### src/rtl/mem_arbiter.sv
// Two-port memory arbiter: grants whole accesses to port A (CPU) or port B (loader/DMA),
// drives the single memory port and returns a one-cycle ack with registered read data.
module mem_arbiter #(
   parameter int DATA_WIDTH     = 32,
   parameter int ADDR_WIDTH     = 32,
   parameter int MEM_LATENCY    = 1,
   parameter int FIXED_PRIORITY = 0
) (
   input  logic                  clk,
   input  logic                  rst,
   input  logic                  i_a_req,
   input  logic                  i_a_we,
   input  logic [ADDR_WIDTH-1:0] i_a_addr,
   input  logic [DATA_WIDTH-1:0] i_a_wdata,
   output logic                  o_a_ack,
   output logic [DATA_WIDTH-1:0] o_a_rdata,
   input  logic                  i_b_req,
   input  logic                  i_b_we,
   input  logic [ADDR_WIDTH-1:0] i_b_addr,
   input  logic [DATA_WIDTH-1:0] i_b_wdata,
   output logic                  o_b_ack,
   output logic [DATA_WIDTH-1:0] o_b_rdata,
   output logic [1:0]            o_mem_op,
   output logic [ADDR_WIDTH-1:0] o_mem_addr,
   output logic [DATA_WIDTH-1:0] o_mem_wdata,
   input  logic [DATA_WIDTH-1:0] i_mem_rdata,
   output logic                  o_busy,
   output logic                  o_grant_b
);

   typedef enum logic [1:0] {
      IDLE  = 2'd0,
      ISSUE = 2'd1,
      WAIT  = 2'd2,
      RESP  = 2'd3
   } state_e;

   localparam logic [1:0] OP_IDLE  = 2'd0;
   localparam logic [1:0] OP_READ  = 2'd1;
   localparam logic [1:0] OP_WRITE = 2'd2;
   localparam logic [3:0] LAT_CNT  = 4'(MEM_LATENCY);

   state_e                r_state;
   state_e                w_stateNext;

   logic                  r_we;
   logic                  r_grantB;
   logic                  r_lastGrantB;
   logic [3:0]            r_cnt;
   logic [1:0]            r_memOp;
   logic [ADDR_WIDTH-1:0] r_memAddr;
   logic [DATA_WIDTH-1:0] r_memWdata;
   logic                  r_aAck;
   logic                  r_bAck;
   logic [DATA_WIDTH-1:0] r_aRdata;
   logic [DATA_WIDTH-1:0] r_bRdata;
   logic                  r_busy;

   logic                  w_anyReq;
   logic                  w_grantB;
   logic                  w_winnerWe;
   logic                  w_latDone;
   logic                  w_load;
   logic                  w_capture;
   logic [1:0]            w_memOpNext;
   logic                  w_aAckNext;
   logic                  w_bAckNext;
   logic                  w_busyNext;

   assign w_anyReq   = i_a_req | i_b_req;
   assign w_winnerWe = w_grantB ? i_b_we : i_a_we;
   assign w_latDone  = (r_cnt == LAT_CNT);

   // On a tie, round-robin hands the grant to whichever port did not own the last access
   always_comb begin
      w_grantB = 1'b0;
      if (i_b_req && !i_a_req) begin
         w_grantB = 1'b1;
      end else if (i_a_req && i_b_req) begin
         w_grantB = (FIXED_PRIORITY != 0) ? 1'b0 : !r_lastGrantB;
      end
   end

   always_ff @(posedge clk) begin
      if (rst) begin
         r_state <= IDLE;
      end else begin
         r_state <= w_stateNext;
      end
   end

   always_comb begin
      w_stateNext = r_state;
      case (r_state)
         IDLE: begin
            if (w_anyReq) begin
               w_stateNext = ISSUE;
            end
         end
         ISSUE: begin
            w_stateNext = WAIT;
         end
         WAIT: begin
            if (w_latDone) begin
               w_stateNext = RESP;
            end
         end
         RESP: begin
            w_stateNext = IDLE;
         end
         default: begin
            w_stateNext = IDLE;
         end
      endcase
   end

   // Outputs are registered, so these are the values they take in the next state
   always_comb begin
      w_memOpNext = OP_IDLE;
      w_aAckNext  = 1'b0;
      w_bAckNext  = 1'b0;
      w_load      = 1'b0;
      w_capture   = 1'b0;
      w_busyNext  = (w_stateNext != IDLE);
      case (r_state)
         IDLE: begin
            if (w_anyReq) begin
               w_load      = 1'b1;
               w_memOpNext = w_winnerWe ? OP_WRITE : OP_READ;
            end
         end
         WAIT: begin
            if (w_latDone) begin
               w_capture  = !r_we;
               w_aAckNext = !r_grantB;
               w_bAckNext = r_grantB;
            end
         end
         default: begin
         end
      endcase
   end

   always_ff @(posedge clk) begin
      if (rst) begin
         r_we         <= 1'b0;
         r_grantB     <= 1'b0;
         r_lastGrantB <= 1'b1;
         r_cnt        <= 4'd0;
         r_memOp      <= OP_IDLE;
         r_memAddr    <= '0;
         r_memWdata   <= '0;
         r_aAck       <= 1'b0;
         r_bAck       <= 1'b0;
         r_aRdata     <= '0;
         r_bRdata     <= '0;
         r_busy       <= 1'b0;
      end else begin
         r_memOp <= w_memOpNext;
         r_aAck  <= w_aAckNext;
         r_bAck  <= w_bAckNext;
         r_busy  <= w_busyNext;

         if (w_load) begin
            r_we         <= w_winnerWe;
            r_grantB     <= w_grantB;
            r_lastGrantB <= w_grantB;
            r_memAddr    <= w_grantB ? i_b_addr  : i_a_addr;
            r_memWdata   <= w_grantB ? i_b_wdata : i_a_wdata;
         end

         if (r_state == ISSUE) begin
            r_cnt <= 4'd1;
         end else if (r_state == WAIT && !w_latDone) begin
            r_cnt <= r_cnt + 4'd1;
         end

         if (w_capture) begin
            if (r_grantB) begin
               r_bRdata <= i_mem_rdata;
            end else begin
               r_aRdata <= i_mem_rdata;
            end
         end
      end
   end

   assign o_a_ack     = r_aAck;
   assign o_b_ack     = r_bAck;
   assign o_a_rdata   = r_aRdata;
   assign o_b_rdata   = r_bRdata;
   assign o_mem_op    = r_memOp;
   assign o_mem_addr  = r_memAddr;
   assign o_mem_wdata = r_memWdata;
   assign o_busy      = r_busy;
   assign o_grant_b   = r_grantB;

endmodule

### config.mk
export PLATFORM = asap7
export DESIGN_NAME = mem_arbiter
export DESIGN_NICKNAME = d
export VERILOG_FILES = /design/src/rtl/mem_arbiter.sv
export SDC_FILE = /design/constraint.sdc
export NUM_CORES = 1
export LEC_CHECK = 0
export BUFFER_PORTS_ARGS = -buffer_cell BUFx2_ASAP7_75t_R
export CORE_MARGIN = 2
export CORE_UTILIZATION = 25
export CORNER = BC
export DETAILED_ROUTE_END_ITERATION = 10
export PLACE_DENSITY_LB_ADDON = 0.08
export SLEW_MARGIN = 10
export SYNTH_ARGS = -nofsm -noshare
export SYNTH_HDL_FRONTEND = slang
export SYNTH_SLANG_ARGS = --single-unit
### constraint.sdc
# times in ps, capacitances in fF
create_clock -name clk -period 210 [get_ports clk]
set_input_delay 63 -clock clk [delete_from_list [all_inputs] [get_ports clk]]
set_output_delay 63 -clock clk [all_outputs]
set_load 2 [all_outputs]
==> qor.yml, run 1 <==
worst_setup_path:
  arrival_ps: 132
  r2r_start: "r_cnt[2]$_SDFFE_PP0P_"
  r2r-end: "o_b_rdata[8]$_SDFFE_PP0P_"
  worstSetupStartpoint: "o_grant_b$_SDFFE_PP0P_"
  worstPathMaxFanout: 2
  path_class: "register to output pin"
  start_kind: "register"
  required_ps: 147
  ff2ff_setup_slack_ps: 24
  cp-end-kind: "output pin"
  reg2regPathDepth: 5
sta:
  setup_tns_ps: 0
  drv_slew: 0
  period_minus_slack_ps: 195
  fmax_mhz: 5120
  fin_skew_ps: 3.73
  period_share: 0.930
  setup_viol: 0
  max_slew_margin: 0.732
  hold_viol_final: 0
  rsz0062_at_grt: "no"
  tightest_slew_ps: 85.7
  setup_ws_ps: 14.6
synthesis:
  synthCells: 769
  synth_top_cell_by_area: "DFFHQNx1"
  synth_commonest_cells: "DFFHQNx1, INVx1, OA21x2"
  async_flop_share: 0
  yosysWarnings: 1
  synthTopCellsByArea: "DFFHQNx1, OA21x2, AO21x1"
  syn_area_um2: 94.4
  synth_nets: 935
  ys_seq_area_frac: 0.439
  ys.flop_type: "DFFHQNx1"
  synth.distinct_cells: 27
  yosys.cell_count.top_type: "DFFHQNx1"
  ys_ff_latch: 142
  synth_top_area_frac: 0.439
  postSynthAreaPerCell_um2: 0.123
drt:
  wl_m4_um: 481
  via_count: 7710
  wl_m2_um: 1220
  wire_per_inst_um: 2.55
  antenna_left: 0
  wl_um: 3110
  drt_iter0_markers: 110
  firstDrtPassIters: 4
  via_per_inst: 6.32
  drc_errors: 0
  wl_m3_um: 1170
pwr:
  p_per_area_mw_per_mm2: 29400
  leakagePower_nw: 83.6
  ir_drop_v: 0.00806
  p_total_mw: 3.72
cells_and_area:
  layout.nets: 1231
  num_antenna_cells: 0
  num-fill-cells: 1872
  drive_above_1_share: 0.598
  syn_to_final_growth_pct: 34.4
global_route:
  grt_pass1_wl_um: 4550
  grt_max_degree: 36
  grt_usage: 0.0670
  grt_pass1_vias: 7332
  grt-ovfl-total: 0
cts:
  cts_root_buffer: "BUFx4"
  cts.path.max_buffers: 2
  clk_latency_ps: 64
  htree_levels: 4
  clk_pin_slew_ps: 13
  cts.sinks: 142
  cts_hold_buffers: 0
  cts_tree: "done"
  cts_inserted_buffers: 17
run_status:
  status: "finished clean"
flow_run:
  maxCapViolCount: 0
placement:
  dp_hpwl_um: 2400
  port_buffers: 299
  dpl_worst_slack_ps: 9.89
  gp_congestion: 0.548
die:
  die_area_um2: 549
  io_pins: 300
  coreArea_um2: 371
  placementRows: 71
  start_util: 0.255
  die_h_um: 23.4
  die_x_um: 23.4
worst_hold_path:
  worstHoldEndpoint: "o_a_rdata[4]$_SDFFE_PP0P_"
  holdCritPathClass: "input port to register"
  hp-start: "i_mem_rdata[4]"
  whs_path_depth: 2
## worst max-delay path: stages (launching register included)
cell,delay [ps]
DFFHQNx1,41
INVx2,11
BUFx2,17
## layer usage
metal  vias to the layer above  global-route usage  share of wire
M6                           0                   0              0
M4                         167              0.0568           0.15
M5                           2              0.0344          0.075
M3                         527               0.108           0.38
M1                        3099                   -              -
M2                        3915               0.136           0.39
M7                           -                   0              0
## timing repair
item / 4_1_cts / 5_1_grt
setup endpoints to repair: 1 / 0
gates resized for setup: 1 / 0
setup buffers: 2 / 0
## how the worst max path moves through the flow
| stage | cells after the start | slack (ps) | to |
|---|---|---|---|
| CTS | 2 | 9 | o_grant_b |
| detailed placement | 6 | 10 | r_we$_SDFFE_PP0P_ |
| floorplan | 5 | 23 | o_a_rdata[24]$_SDFFE_PP0P_ |
| global placement | 6 | 12 | r_we$_SDFFE_PP0P_ |
| global route | 2 | 6 | o_grant_b |
| finish | 2 | 15 | o_grant_b |
## cells by family (layout without fill, tap and decap cells)
kind of cell / count (synthesis) / in the layout / share of synthesized area
and+or+nand+nor: 122 / 122 / 0.118
buffers and inverters: 200 / 509 / 0.116
AOI/OAI and AO/OA: 303 / 303 / 0.324
DFF: 142 / 142 / 0.439
xor gates and xnor gates: 2 / 2 / 0.00340
## layout make-up
cell class / count / area (um^2) / share of cell area
tap: 142 / 4.14 / 0.0327
inverter: 140 / 6.15 / 0.0485
timing repair buffer: 337 / 25.6 / 0.202
clock inverter: 5 / 0.860 / 0.00678
multi-input combinational: 427 / 42.0 / 0.332
clock buffer: 27 / 6.56 / 0.0517
sequential: 142 / 41.4 / 0.327
## placed cells by master (no fill, tap or decap), drive strengths merged, types with 2 or more instances in the layout
master and n:
BUF 364, INV 143, DFFHQN 142, OA21 130, AO21 101, AND2 69
OA211 68, NAND2 37, AND3 5, AND4 3, NOR2 3, OAI21 2
CKINVDC 2
## flip-flops by register name, summed over array words and instances (netlist names), 2 cells and up
register,cells
o_mem_addr,32
o_a_rdata,32
r_cnt,4
o_b_rdata,32
r_state,2
o_mem_op,2
o_mem_wdata,32
## where the power goes
part / internal [mW] / leakage [nW] / switching, mW / total [mW]
registers: 1.24 / 23.1 / 0.0506 / 1.29
clock network: 0.915 / 6.78 / 0.457 / 1.37
logic: 0.563 / 53.7 / 0.496 / 1.06
## per-stage QoR
stage / utilization / instance area (um^2) / hold WS (ps) / std cells
floorplan: - / 94.4 / 42.8 / 769
global placement: 0.322 / 119 / 45.2 / 1186
detailed placement: 0.322 / 119 / 45.6 / 1186
CTS: 0.342 / 127 / 15.6 / 1220
global route: 0.342 / 127 / 14.9 / 1220
finish: 0.342 / 127 / 18.8 / 1220
Note: power is estimated with default switching activity, not from simulation.
==> run 2: changes to the inputs <==
Settings changed: GPL_TIMING_DRIVEN from default to 0, PLACE_DENSITY_LB_ADDON 0.08 to 0.12, SLEW_MARGIN 10 to default.
==> qor.yml, run 2 (synthesis gave the netlist of run 1 again) <==
drt:
  dr.max_layer_used: "M5"
  drt_iter0_markers: 67  # -39%
  wl_m3_um: 1210  # +3.3%
  via_per_inst: 6.23  # -1.4%
  wl_um: 3230  # +3.9%
  antenna_left: 0  # unchanged
  drc_errors: 0  # unchanged
  wire_per_inst_um: 2.60  # +2.1%
  wl_m4_um: 464  # -3.5%
  via_count: 7736  # +0.34%
  wl_m2_um: 1290  # +5.9%
  firstDrtPassIters: 4  # unchanged
die:
  io_pins: 300  # unchanged
  start_util: 0.255  # unchanged
  coreArea_um2: 371  # unchanged
  placementRows: 71  # unchanged
  die_h_um: 23.4  # unchanged
  die_x_um: 23.4  # unchanged
  die_area_um2: 549  # unchanged
worst_setup_path:
  worstPathCellList: "INVx4 > BUFx2"
  arrival_ps: 137  # +5 ps
  r2r-end: "o_mem_addr[15]$_SDFFE_PP0P_"
  cpMaxStageDelayCell: "DFFHQNx1"
  path_delay_family: "flip-flops"
  path_buf_inv: 2  # unchanged
  ff2ff_setup_slack_ps: 25  # about the same
  cp-end-kind: "output pin"
  path_class: "register to output pin"
  reg2regPathDepth: 7  # +2
  start_kind: "register"
  r2r_start: "r_state[0]$_SDFF_PP0_"
  required_ps: 147  # about the same
  worstPathMaxFanout: 3  # +1
  max_stage_delay_ps: 48  # +6 ps
sta:
  period_minus_slack_ps: 200  # +4.72 ps
  setup_ws_ps: 9.91  # -4.72 ps
  max_slew_margin: 0.849  # +0.116
  hold_viol_final: 0  # unchanged
  hold_slack_ps: 14.1  # -4.77 ps
  fmax_mhz: 5000  # -2.4%
  fin_skew_ps: 4.24  # +0.508 ps
  drv_slew: 0  # unchanged
  rsz0062_at_grt: "no"
  period_share: 0.953  # +0.0225
  setup_tns_ps: 0  # unchanged
  setup_viol: 0  # unchanged
  tightest_slew_ps: 48.5  # -37.2 ps
cts:
  clk_latency_ps: 64  # about the same
  cts.sinks: 142  # unchanged
  clk_pin_slew_ps: 12  # -2 ps
  cts_root_buffer: "BUFx4"
  htree_levels: 4  # unchanged
  cts_tree: "done"
  cts.path.max_buffers: 2  # unchanged
  cts_hold_buffers: 0  # unchanged
  cts_inserted_buffers: 17  # unchanged
cells_and_area:
  num_antenna_cells: 0  # unchanged
  mostFrequentLayoutCell: "BUFx2"
  fin_util: 0.341  # -0.00126
  syn_to_final_growth_pct: 33.9
  layout.nets: 1252  # +1.7%
  final_cell_mix: "BUFx2, DFFHQNx1, INVx1"
  drive_above_1_share: 0.605  # +0.00677
worst_hold_path:
  hp-start: "rst"
  holdCritPathClass: "input port to register"
  whs_path_depth: 2  # unchanged
  worstHoldEndpoint: "r_cnt[0]$_SDFFE_PP0P_"
placement:
  port_buffers: 298  # -0.33%
  dpl_worst_slack_ps: -17.8  # -27.7 ps
  dp_hpwl_um: 2580  # +7.6%
  gp_congestion: 0.552  # +0.86%
global_route:
  grt_pass1_wl_um: 4660  # +2.3%
  grt_pass1_vias: 7481  # +2.0%
  grt-ovfl-total: 0  # unchanged
  grt_max_degree: 18  # -50%
  grt_usage: 0.0700  # +0.00302
run_status:
  status: "finished clean"
flow_run:
  maxCapViolCount: 0  # unchanged
pwr:
  ir_drop_v: 0.00644  # -20%
  leakagePower_nw: 82.4  # -1.4%
  p_total_mw: 3.56  # -4.3%
  p_per_area_mw_per_mm2: 28200  # -3.9%
-- run 2: changes by cell type in the layout (fill, tap and decap cells not counted), sizes merged --
cell | previous run | this run
BUF | 364 | 386
CKINVDC | 2 | 0
INV | 143 | 144
-- run 2: cell type report --
class | instances | area (um^2)
Clock buffer | 28 | 5.72
Inverter | 140 | 6.17
Multi-Input combinational cell | 427 | 42.0
Tap cell | 142 | 4.14
Timing Repair Buffer | 299 | 21.8
Sequential cell | 142 | 41.4
Clock inverter | 4 | 0.335
Buffer | 59 | 4.72
Fill cell | 1893 | 244
-- run 2: metrics by stage --
stage | std cells | area [um^2]
2_1_floorplan | 769 | 94.4
3_3_place_gp | 1209 | 120
3_5_place_dp | 1209 | 120
4_1_cts | 1241 | 126
5_1_grt | 1241 | 126
6_report | 1241 | 126
-- run 2: metal layers --
layer	up-vias	global-route usage
M1	3142	-
M2	3958	0.143
M3	470	0.112
M4	166	0.0563
M5	0	0.0394
M6	0	0
M7	-	0
-- run 2: worst max path at each step --
stage	start	end	cells past startpoint
final	o_grant_b$_SDFFE_PP0P_	o_grant_b	2
after CTS	o_grant_b$_SDFFE_PP0P_	o_grant_b	2
after global placement	rst	o_b_rdata[26]$_SDFFE_PP0P_	5
after detailed placement	rst	o_b_rdata[28]$_SDFFE_PP0P_	5
after global routing	o_grant_b$_SDFFE_PP0P_	o_grant_b	2
after floorplan	rst	o_a_rdata[24]$_SDFFE_PP0P_	5
-- run 2: where the power goes --
group	switching, mW	total [mW]	internal, mW	leakage (nW)
clock network	0.435	1.20	0.766	5.67
registers	0.0486	1.29	1.24	23.1
logic	0.505	1.07	0.569	53.7
total	0.988	3.56	2.58	82.4
-- run 2: what timing repair did --
action	in CTS	in global routing
endpoints found under the setup margin	1	0
setup buffers	1	0
resized for setup	3	0
